===== src/rtl/text_buffer_ctrl.sv =====
// text_buffer_ctrl: write-side controller for a 64x8 character RAM; TEXT_BUFFER_WRAP_EN enables cursor wrap at end of buffer.
module text_buffer_ctrl #(
  parameter logic [7:0] BLANK = 8'h20,
  parameter int ROW_LEN = 16
) (
  input  logic       clk,
  input  logic       reset,
  input  logic [7:0] key_data,
  input  logic       key_valid,
  output logic       key_ready,
  input  logic       clear_req,
  output logic       busy,
  output logic [5:0] cursor,
  output logic       ram_we,
  output logic [5:0] ram_write_address,
  output logic [7:0] ram_d
);
`ifdef TEXT_BUFFER_WRAP_EN
  localparam bit WRAP = 1'b1;
`else
  localparam bit WRAP = 1'b0;
`endif
  // ROW_LEN is a power of two, so 64-ROW_LEN is exactly the mask of the row bits
  localparam logic [5:0] ROW_MASK = 6'(64 - ROW_LEN);
  localparam logic [5:0] ROW_STEP = 6'(ROW_LEN);
  typedef enum logic {CLEAR, IDLE} state_t;
  state_t state, state_n;
  logic [5:0] clr_cnt, clr_cnt_n, cursor_n, wa_n, row_start;
  logic [7:0] d_n;
  logic       we_n, printable, last_row;
  assign key_ready = (state == IDLE) && !clear_req;
  assign busy = (state == CLEAR);
  assign printable = (key_data >= 8'h20) && (key_data <= 8'h7E);
  assign row_start = cursor & ROW_MASK;
  assign last_row = (row_start == ROW_MASK);
  always_comb begin
    state_n = state;
    clr_cnt_n = clr_cnt;
    cursor_n = cursor;
    we_n = 1'b0;
    wa_n = ram_write_address;
    d_n = ram_d;
    if (state == CLEAR) begin
      we_n = 1'b1;
      wa_n = clr_cnt;
      d_n = BLANK;
      clr_cnt_n = clr_cnt + 6'd1;
      if (clr_cnt == 6'd63) begin
        state_n = IDLE;
        cursor_n = 6'd0;
      end
    end else if (clear_req) begin
      state_n = CLEAR;
      clr_cnt_n = 6'd0;
    end else if (key_valid) begin
      if (printable) begin
        we_n = 1'b1;
        wa_n = cursor;
        d_n = key_data;
        cursor_n = (cursor == 6'd63 && !WRAP) ? cursor : cursor + 6'd1;
      end else if (key_data == 8'h08 && cursor != 6'd0) begin
        we_n = 1'b1;
        wa_n = cursor - 6'd1;
        d_n = BLANK;
        cursor_n = cursor - 6'd1;
      end else if (key_data == 8'h0D) begin
        cursor_n = (last_row && !WRAP) ? cursor : row_start + ROW_STEP;
      end
    end
  end
  always_ff @(posedge clk) begin
    if (reset) begin
      state <= CLEAR;
      clr_cnt <= 6'd0;
      cursor <= 6'd0;
      ram_we <= 1'b0;
      ram_write_address <= 6'd0;
      ram_d <= 8'd0;
    end else begin
      state <= state_n;
      clr_cnt <= clr_cnt_n;
      cursor <= cursor_n;
      ram_we <= we_n;
      ram_write_address <= wa_n;
      ram_d <= d_n;
    end
  end
endmodule


===== config.mk =====
export PLATFORM = asap7
export DESIGN_NAME = text_buffer_ctrl
export DESIGN_NICKNAME = d
export VERILOG_FILES = /design/src/rtl/text_buffer_ctrl.sv
export SDC_FILE = /design/constraint.sdc
export NUM_CORES = 1
export LEC_CHECK = 0
export BUFFER_PORTS_ARGS = -buffer_cell BUFx4_ASAP7_75t_R
export CORE_ASPECT_RATIO = 0.9
export CORE_UTILIZATION = 45
export CORNER = WC
export CTS_CLUSTER_DIAMETER = 15
export CTS_CLUSTER_SIZE = 12
export DETAILED_ROUTE_END_ITERATION = 10
export GPL_TIMING_DRIVEN = 0
export PLACE_DENSITY_LB_ADDON = 0.1
export SLEW_MARGIN = 15
export SYNTH_ARGS = -nofsm -noshare
export SYNTH_HDL_FRONTEND = slang
export SYNTH_SLANG_ARGS = --single-unit

===== constraint.sdc =====
# times in ps, capacitances in fF
create_clock -name clk -period 1070 [get_ports clk]
set_clock_uncertainty 15 [all_clocks]
set_input_delay 53.5 -clock clk [delete_from_list [all_inputs] [get_ports clk]]
set_output_delay 53.5 -clock clk [all_outputs]
set_load 0.5 [all_outputs]

==> flow_summary.json, run 1 <==
{
  "synth_area_per_cell_um2": 0.1175,
  "place_hpwl_um": 397.2,
  "critPathBufInv": 1,
  "post_cts_resize_count": 0,
  "mostFrequentLayoutCell": "INVx1",
  "cp_data_required_time_ps": 1152,
  "synth_top_area_share_pct": 30.05,
  "grt_first_pass_wirelength_um": 876,
  "route.m3.wl_um": 234,
  "pin_count": 35,
  "crit_family": "compound AO/OA/AOI/OAI gates",
  "arrival_ps": 610,
  "fillerInstances": 321,
  "r2r_slack_ps": 542,
  "grt_pass1_vias": 1949,
  "cts_buffers": 3,
  "ctsHtreeMaxLevel": 1,
  "final_core_util_pct": 56.13,
  "num_rows": 26,
  "power_mw": 0.04208,
  "coreArea_um2": 56.10,
  "path_max_fanout": 10,
  "irDropWorstVdd_uv": 526.4,
  "drc": 0,
  "status": "finished, final reports clean",
  "synth-main-ff-cell": "DFFHQNx1",
  "fmax_ghz": 1.894,
  "synth_cell_type_count": 37,
  "synth_seq_area_share_pct": 30.05,
  "die_h_um": 9.239,
  "slew_headroom_pct": 56.87,
  "routed_via_density": 6.764,
  "die_w_um": 10.04,
  "power.density_nw_per_um2": 1336,
  "setup-tns-final_ps": 0,
  "grt_max_degree": 18,
  "synth_seq_cells": 27,
  "syn_inst": 223,
  "place_congestion": 0.5200,
  "cpPeakStageDelay_ps": 130,
  "m4_length_um": 51,
  "yosys-top-cells-area": "DFFHQNx1 30%, INVx1 6.0%, AO21x1 4.7%",
  "worst_setup_path_start_kind": "register",
  "drt-total-wl_um": 539,
  "clk_pin_slew_ps": 85,
  "maxSlewViolCount": 0,
  "cts_sinks": 27,
  "yosysTopAreaCell": "DFFHQNx1",
  "overflow": 0,
  "rsz0062_at_grt": "false",
  "areaGrowthSynthToFinish_pct": 20.20,
  "r2r-start": "cursor[4]",
  "reg2reg_depth": 7,
  "placed_area_um2": 31.08,
  "path_class": "register to register",
  "grt_use_total_pct": 7.129,
  "start_util_pct": 46.70,
  "hold_viol": 0,
  "clock_path_buffers": 2,
  "netlist_area_um2": 26.20,
  "vias": 2117,
  "min_path_type": "primary input to register",
  "fin_area_um2": 31.49,
  "finalCritPeriodShare_pct": 49.35,
  "crit_path_end_kind": "register",
  "m2Wirelength_um": 241,
  "slowest_stage": "DFFHQNx1",
  "syn-num-nets": 235,
  "root_buffer": "BUFx2",
  "leakagePower_nw": 468.1,
  "drive_gt1_share_pct": 37.55,
  "rr_endpoint": "cursor[4]",
  "min_period_ps": 528.1,
  "crit_top_cell": "OAI21x1",
  "setup_viol": 0,
  "final_nets": 274,
  "hold_path.startpoint": "clear_req",
  "cp_cell_sequence": "AND5x1, AND2x2, OAI21x1, OAI21x1, NOR2x1, AO32x1, BUFx3",
  "portBuffers": 33,
  "cts_tree": "built",
  "drt_first_pass_iters": 4,
  "insertion_delay_ps": 82,
  "cap_violations": 0,
  "ys_warn_count": 1,
  "wl_per_cell_um": 1.722,
  "min_to": "clr_cnt[4]",
  "async_flop_share_pct": 0,
  "ant_nets": 0,
  "whs_path_depth": 4,
  "diodes": 0,
  "worst_pin_slew_ps": 138.0,
  "first_iter_violations": 51,
  "die_area_um2": 92.79,
  "worst_hold_slack_ps": 14.87,
  "layout_common_cells": "36 x INVx1, 33 x BUFx4, 27 x DFFHQNx1"
}
## state kept, by name, summed over array words and instances, names as in the netlist
signal and count:
ram_we 1, ram_d 7, state 1, clr_cnt 6, ram_write_address 6, cursor 6
## synthesized netlist by cell type (3+ instances only)
cell type,instances
BUFx2,11
NOR2x1,11
OA21x2,7
XNOR2x2,4
AO32x1,10
OA211x2,4
AND5x1,3
BUFx3,4
OAI21x1,3
NAND2x1,9
AOI211x1,7
AOI21x1,6
DFFHQNx1,27
OR3x1,11
AND4x1,5
BUFx6f,4
INVx1,36
AND3x1,10
AO21x1,14
AND2x2,13
OR4x1,3
## metrics by stage
step	std cells	setup slack [ps]
finish	313	541.9
floorplan	223	596.0
global placement	308	504.9
global route	313	523.4
detailed placement	308	506.7
CTS	313	546.7
## worst max path at each step
stage | from | end | slack, ps | depth (start not counted)
3_3_place_gp | key_data[7] | cursor[3] | 505 | 9
4_1_cts | cursor[4] | cursor[4] | 547 | 7
3_5_place_dp | key_data[7] | cursor[3] | 507 | 9
5_1_grt | cursor[4] | cursor[4] | 523 | 7
2_1_floorplan | key_data[7] | cursor[2] | 596 | 8
6_report | cursor[4] | cursor[4] | 542 | 7
## cells by family after synthesis
family | Yosys count | synth area share, %
xor+xnor | 5 | 3.061
compound gates | 61 | 28.21
other cells | 1 | 0.1669
simple gates | 72 | 25.43
buf+inv | 57 | 13.08
flops | 27 | 30.05
## repair_timing
item,CTS,global route
setup buffers,0,0
hold buffers,1,0
hold endpoints to repair,2,0
endpoints found under the setup margin,0,0
## area by class of cell
| type | instances | area (um^2) | share of cell area [%] |
|---|---|---|---|
| Sequential cell | 27 | 7.873 | 25.00 |
| Clock inverter | 1 | 0.1166 | 0.3704 |
| Buffer | 19 | 1.735 | 5.509 |
| Timing Repair Buffer | 34 | 3.441 | 10.93 |
| Tie cell | 1 | 0.04374 | 0.1389 |
| Inverter | 38 | 1.691 | 5.370 |
| Multi-Input combinational cell | 138 | 14.86 | 47.18 |
| Clock buffer | 3 | 0.2187 | 0.6944 |
| Tap cell | 52 | 1.516 | 4.815 |
## power breakdown
part / switching, mW / internal (mW)
clock network: 0.00825 / 0.00293
registers: 0.000360 / 0.0239
logic: 0.00297 / 0.00319
total: 0.0116 / 0.0300
## per-layer routing
metal | share of wire, % | vias up | track usage (%)
M6 | 0 | 0 | 0
M3 | 43 | 115 | 12.82
M7 | 0 | - | 0
M2 | 45 | 1136 | 18.44
M5 | 2.2 | 0 | 1.540
M4 | 9.5 | 16 | 1.959
M1 | - | 850 | -
## worst register-to-register path, stage delays in order (launching register included)
cell and delay (ps):
DFFHQNx1 130, AND5x1 80, AND2x2 48, OAI21x1 48
OAI21x1 82, NOR2x1 56, AO32x1 58, BUFx3 28
Note: power is estimated with default switching activity, not from simulation.
==> run 2: changes to the inputs <==
--- a/config.mk
+++ b/config.mk
@@ -5,6 +5,7 @@
 export SDC_FILE = /design/constraint.sdc
 export NUM_CORES = 1
 export LEC_CHECK = 0
+export ABC_AREA = 1
 export BUFFER_PORTS_ARGS = -buffer_cell BUFx4_ASAP7_75t_R
 export CORE_ASPECT_RATIO = 0.9
 export CORE_UTILIZATION = 45
==> constraint.sdc (replaced) <==
# times in ps, capacitances in fF
create_clock -name clk -period 460 [get_ports clk]
set_clock_uncertainty 15 [all_clocks]
set_input_delay 23 -clock clk [delete_from_list [all_inputs] [get_ports clk]]
set_output_delay 23 -clock clk [all_outputs]
set_load 0.5 [all_outputs]
==> run 2 against run 1 <==
First-iteration DRC count down 14%. Combinational power rose to 2.5 times the previous value. Flip-flop and latch count unchanged. Hold slack worse by 8.6 ps. Highest routed layer unchanged.
==> flow_summary.json, run 2 <==
{
  "final_nets": 318,
  "grt_max_degree": 17,
  "synth_top_area_share_pct": 26.43,
  "routed_via_density": 6.064,
  "cp_data_required_time_ps": 504,
  "place_congestion": 0.5501,
  "placed_area_um2": 34.69,
  "portBuffers": 32,
  "largest_register_ffs": 7,
  "die_area_um2": 102.8,
  "worst_setup_path_start_kind": "register",
  "grt_pass1_vias": 2005,
  "insertion_delay_ps": 81,
  "die_w_um": 10.58,
  "ant_nets": 0,
  "ys_warn_count": 1,
  "dp_slack_ps": -7.450,
  "synth_common_cells": "38 x INVx1, 27 x DFFHQNx1, 23 x NAND2x1, 23 x NOR2x1, 21 x AOI21x1",
  "synth_cell_type_count": 28,
  "yosys-top-cells-area": "DFFHQNx1 26%, AOI21x1 8.2%, NAND2x1 6.8%",
  "grt_use_total_pct": 7.017,
  "worst_hold_slack_ps": 6.287,
  "start_util_pct": 46.18,
  "maxSlewViolCount": 0,
  "synth-main-ff-cell": "DFFHQNx1",
  "vias": 2189,
  "worst_pin_slew_ps": 168.4,
  "synth_area_per_cell_um2": 0.1168,
  "root_buffer": "BUFx2",
  "slew_headroom_pct": 47.37,
  "setup-tns-final_ps": 0,
  "setup_viol": 0,
  "drt_first_pass_iters": 4,
  "power_mw": 0.1135,
  "final_core_util_pct": 56.62,
  "yosysTopAreaCell": "DFFHQNx1",
  "stdcell_count": 361,
  "synth_seq_cells": 27,
  "place_hpwl_um": 452.9,
  "overflow": 0,
  "areaGrowthSynthToFinish_pct": 22.61,
  "arrival_ps": 491,
  "async_flop_share_pct": 0,
  "crit_top_cell": "NAND2x2",
  "grt_first_pass_wirelength_um": 938,
  "rsz0062_at_grt": "true",
  "die_h_um": 9.718,
  "min_period_ps": 446.4,
  "clk_pin_slew_ps": 79,
  "path_class": "register to register",
  "worst_slack_ps": 13.64,
  "cts_buffers": 3,
  "netlist_area_um2": 29.79,
  "cp_cell_sequence": "BUFx6f, NAND2x2, NOR2x1, NAND3x1, NAND2x2, NAND2x2, NAND2x2, NAND2x2, NOR2x1, AOI211x1",
  "cts_sinks": 27,
  "power.density_nw_per_um2": 3106,
  "path_max_fanout": 7,
  "min_path_type": "primary input to register",
  "syn-num-nets": 267,
  "cts_tree": "built",
  "slowest_stage": "DFFHQNx1",
  "fin_area_um2": 36.52,
  "first_iter_violations": 44,
  "status": "finished, final reports clean",
  "dpl.cell_count": 343,
  "coreArea_um2": 64.50,
  "pin_count": 35,
  "drive_gt1_share_pct": 37.05,
  "clock_path_buffers": 2,
  "drc": 0,
  "leakagePower_nw": 520.6,
  "fmax_ghz": 2.240,
  "wl_per_cell_um": 1.587,
  "top_register": "ram_d",
  "cpPeakStageDelay_ps": 97,
  "synth_seq_area_share_pct": 26.43,
  "syn_inst": 255,
  "ctsHtreeMaxLevel": 1,
  "mostFrequentLayoutCell": "INVx1",
  "layout_common_cells": "37 x INVx1, 32 x BUFx4, 28 x BUFx2",
  "num_rows": 28,
  "crit_path_end_kind": "register",
  "cap_violations": 0,
  "finalCritPeriodShare_pct": 97.03,
  "diodes": 0,
  "yosysMostFrequentCell": "INVx1",
  "drt-total-wl_um": 573,
  "irDropWorstVdd_uv": 1490,
  "hold_viol": 0
}
==> run 2: cell count changes in the layout (fill, tap and decap cells not counted), sizes merged, moves of 7 or more <==
cell and change:
NAND3 +7, OR3 -10, AOI21 +15, OAI21 +11, BUF +9, NAND2 +23
NOR2 +15, AO32 -10
==> run 2: final timing paths <==
path	slack, ps	start	to	depth (start not counted)
max	14	cursor[1]	ram_d[5]	10
min	6	key_data[7]	ram_d[6]	4
max reg2reg	14	cursor[1]	ram_d[5]	10
min reg2reg	79	ram_d[6]	ram_d[6]	2
==> run 2: worst max-delay path, delay by kind of cell (launching register included) <==
family	cells	cell delay, ps
buffers and inverters	1	39
DFF	1	97
and+or+nand+nor	8	249
AOI/OAI and AO/OA	1	23
==> run 2: repair_timing <==
item / in CTS / in global routing
endpoints found under the hold margin: 21 / 1
endpoints found under the setup margin: 10 / 14
hold buffers: 7 / 1
pin swaps: 4 / 2
resized for setup: 0 / 2
setup buffers: 5 / 1
==> run 2: layout make-up <==
cell class	instances	area (um^2)
Fill cell	373	27.98
Multi-Input combinational cell	169	18.68
Sequential cell	27	7.873
Timing Repair Buffer	46	4.374
Inverter	43	2.027
Tap cell	56	1.633
Buffer	15	1.239
Clock buffer	4	0.6561
Tie cell	1	0.04374
==> run 2: power by group <==
| part | total, mW | switching (mW) | internal, mW |
|---|---|---|---|
| Sequential | 0.0562 | 0.000757 | 0.0554 |
| Clock | 0.0405 | 0.0181 | 0.0224 |
| Combinational | 0.0167 | 0.00884 | 0.00745 |
| Total | 0.113 | 0.0277 | 0.0852 |
==> run 2: cells by family after synthesis <==
logic type | count (synthesis) | synth area share, %
simple gates | 95 | 33.04
compound gates | 68 | 26.24
buf+inv | 58 | 10.92
flops | 27 | 26.43
xor+xnor | 6 | 3.231
other cells | 1 | 0.1468
==> run 2: per-layer routing <==
metal | wire length (um) | track usage (%) | vias up | part of all wire [%]
M4 | 39 | 2.300 | 23 | 6.8
M3 | 266 | 13.33 | 84 | 46
M5 | 18 | 1.773 | 0 | 3.1
M6 | 0 | 0 | 0 | 0
M7 | 0 | 0 | - | 0
M1 | - | - | 914 | -
M2 | 248 | 16.69 | 1168 | 43
==> run 3: changes to the inputs <==
--- a/config.mk
+++ b/config.mk
@@ -14,6 +14,7 @@
 export CTS_CLUSTER_SIZE = 12
 export DETAILED_ROUTE_END_ITERATION = 10
 export GPL_TIMING_DRIVEN = 0
+export MAX_ROUTING_LAYER = M5
 export PLACE_DENSITY_LB_ADDON = 0.1
 export SLEW_MARGIN = 15
 export SYNTH_ARGS = -nofsm -noshare
==> run 3 against run 2 <==
Critical path depth unchanged. Final cell count up 1.1%. Design area up 0.84%. Non-clock buffer count up 4. First-iteration DRC count up 2.3%. Wire length down 1.2%. Sequential share of layout area down 0.18 points. Critical endpoint unchanged. Largest power group unchanged.
==> flow_summary.json, run 3 (synthesis results as in run 2) <==
{
  "status": "finished, final reports clean",
  "wl_per_cell_um": 1.551,
  "cp_data_required_time_ps": 506,
  "irDropWorstVdd_uv": 1491,
  "power.density_nw_per_um2": 3085,
  "start_util_pct": 46.18,
  "maxSlewViolCount": 0,
  "fillerInstances": 372,
  "crit_family": "simple AND/OR/NAND/NOR gates",
  "drive_gt1_share_pct": 37.54,
  "finalCritPeriodShare_pct": 95.90,
  "die_w_um": 10.58,
  "path_class": "register to register",
  "power_mw": 0.1136,
  "drc": 0,
  "pin_count": 35,
  "slowest_stage": "DFFHQNx1",
  "setup_viol": 0,
  "cts_sinks": 27,
  "critPathBufInv": 1,
  "portBuffers": 32,
  "min_to": "ram_d[6]",
  "fmax_ghz": 2.267,
  "final_nets": 322,
  "cap_violations": 0,
  "num_rows": 28,
  "worst_setup_path_start_kind": "register",
  "cpPeakStageDelay_ps": 97,
  "areaGrowthSynthToFinish_pct": 23.64,
  "min_path_type": "primary input to register",
  "largest_register_ffs": 7,
  "layout_common_cells": "37 x INVx1, 32 x BUFx4, 31 x BUFx2",
  "slew_headroom_pct": 47.24,
  "drt-total-wl_um": 566,
  "grt_first_pass_wirelength_um": 942,
  "cts_tree": "built",
  "hold_path.startpoint": "key_data[7]",
  "r2r_slack_ps": 19,
  "r2r-start": "cursor[1]",
  "insertion_delay_ps": 82,
  "place_hpwl_um": 452.9,
  "cts_buffers": 3,
  "grt_use_total_pct": 9.128,
  "reg2reg_depth": 10,
  "routed_via_density": 5.847,
  "crit_top_cell": "NAND2x2",
  "dpl.cell_count": 343,
  "top_register": "ram_d",
  "setup-tns-final_ps": 0,
  "mostFrequentLayoutCell": "INVx1",
  "path_max_fanout": 7,
  "min_period_ps": 441.1,
  "stdcell_count": 365,
  "vias": 2134,
  "die_area_um2": 102.8,
  "drt_first_pass_iters": 4,
  "root_buffer": "BUFx2",
  "whs_path_depth": 4,
  "clk_pin_slew_ps": 81,
  "ctsHtreeMaxLevel": 1,
  "first_iter_violations": 45,
  "hold_viol": 0,
  "clock_path_buffers": 2,
  "grt_pass1_vias": 2018,
  "die_h_um": 9.718,
  "crit_path_end_kind": "register",
  "overflow": 0,
  "rr_endpoint": "ram_d[5]",
  "ant_nets": 0,
  "place_congestion": 0.6020,
  "worst_pin_slew_ps": 168.8,
  "cp_cell_sequence": "BUFx6f, NAND2x2, NOR2x1, NAND3x1, NAND2x2, NAND2x2, NAND2x2, NAND2x2, NOR2x1, AOI211x1",
  "grt_max_degree": 17,
  "coreArea_um2": 64.50,
  "leakagePower_nw": 531.3,
  "rsz0062_at_grt": "false",
  "arrival_ps": 487,
  "diodes": 0
}
## run 3: cell count changes in the layout (fill, tap and decap cells not counted)
| cell | before | now |
|---|---|---|
| BUFx2 | 28 | 31 |
| BUFx6f | 3 | 4 |
| NOR2x1 | 22 | 23 |
| NOR2x2 | 4 | 3 |
## run 3: worst max path at each step
stage                   start         to  cells after the start
floorplan           cursor[2]  cursor[2]                      9
global placement    cursor[2]  cursor[2]                      9
detailed placement  cursor[2]  cursor[2]                      9
CTS                     state  cursor[4]                      8
global route        cursor[1]   ram_d[5]                     10
finish              cursor[1]   ram_d[5]                     10
## run 3: timing repair
item	4_1_cts	5_1_grt
gates resized for setup	0	1
pin swaps	5	5
setup endpoints to repair	10	14
hold endpoints to repair	21	1
hold buffers	7	1
cloned	0	0
setup buffers	6	4
## run 3: layer usage
layer	GRT usage, %	vias to the layer above	wire [um]	share of wire (%)
M7	-	-	0	0
M6	-	0	0	0
M5	1.571	0	16	2.8
M4	1.983	21	37	6.5
M3	13.62	82	265	47
M2	16.87	1109	246	43
M1	-	922	-	-
## run 3: layout make-up
| type | count | area (um^2) | area share, % |
|---|---|---|---|
| multi-input combinational | 169 | 18.62 | 50.55 |
| buffer | 15 | 1.239 | 3.365 |
| tie | 1 | 0.04374 | 0.1188 |
| tap | 56 | 1.633 | 4.434 |
| timing repair buffer | 50 | 4.739 | 12.87 |
| sequential | 27 | 7.873 | 21.38 |
| clock buffer | 4 | 0.6561 | 1.781 |
| inverter | 43 | 2.027 | 5.503 |
## run 3: report_power, final
group	leakage [nW]	internal, mW	switching [mW]
Sequential	70.2	0.0554	0.000757
Combinational	448	0.00751	0.00887
Clock	12.7	0.0224	0.0181
## run 3: through the flow
step | area (um^2) | utilization (%) | hold slack [ps] | setup WS (ps)
2_1_floorplan | 29.79 | - | 40.43 | 41.16
3_3_place_gp | 34.69 | 53.77 | 83.17 | -10.36
3_5_place_dp | 34.69 | 53.77 | 81.84 | -7.534
4_1_cts | 36.38 | 56.40 | 0.6529 | 7.462
5_1_grt | 36.83 | 57.10 | 1.376 | 0.02426
6_report | 36.83 | 57.10 | 3.309 | 18.86
## run 3: worst register-to-register path, delay by kind of cell, from the launching register on
| kind | cells | stage delay [ps] |
|---|---|---|
| buffers and inverters | 1 | 39 |
| AND/OR/NAND/NOR | 8 | 249 |
| AO/OA/AOI/OAI | 1 | 23 |
| flip-flops | 1 | 97 |
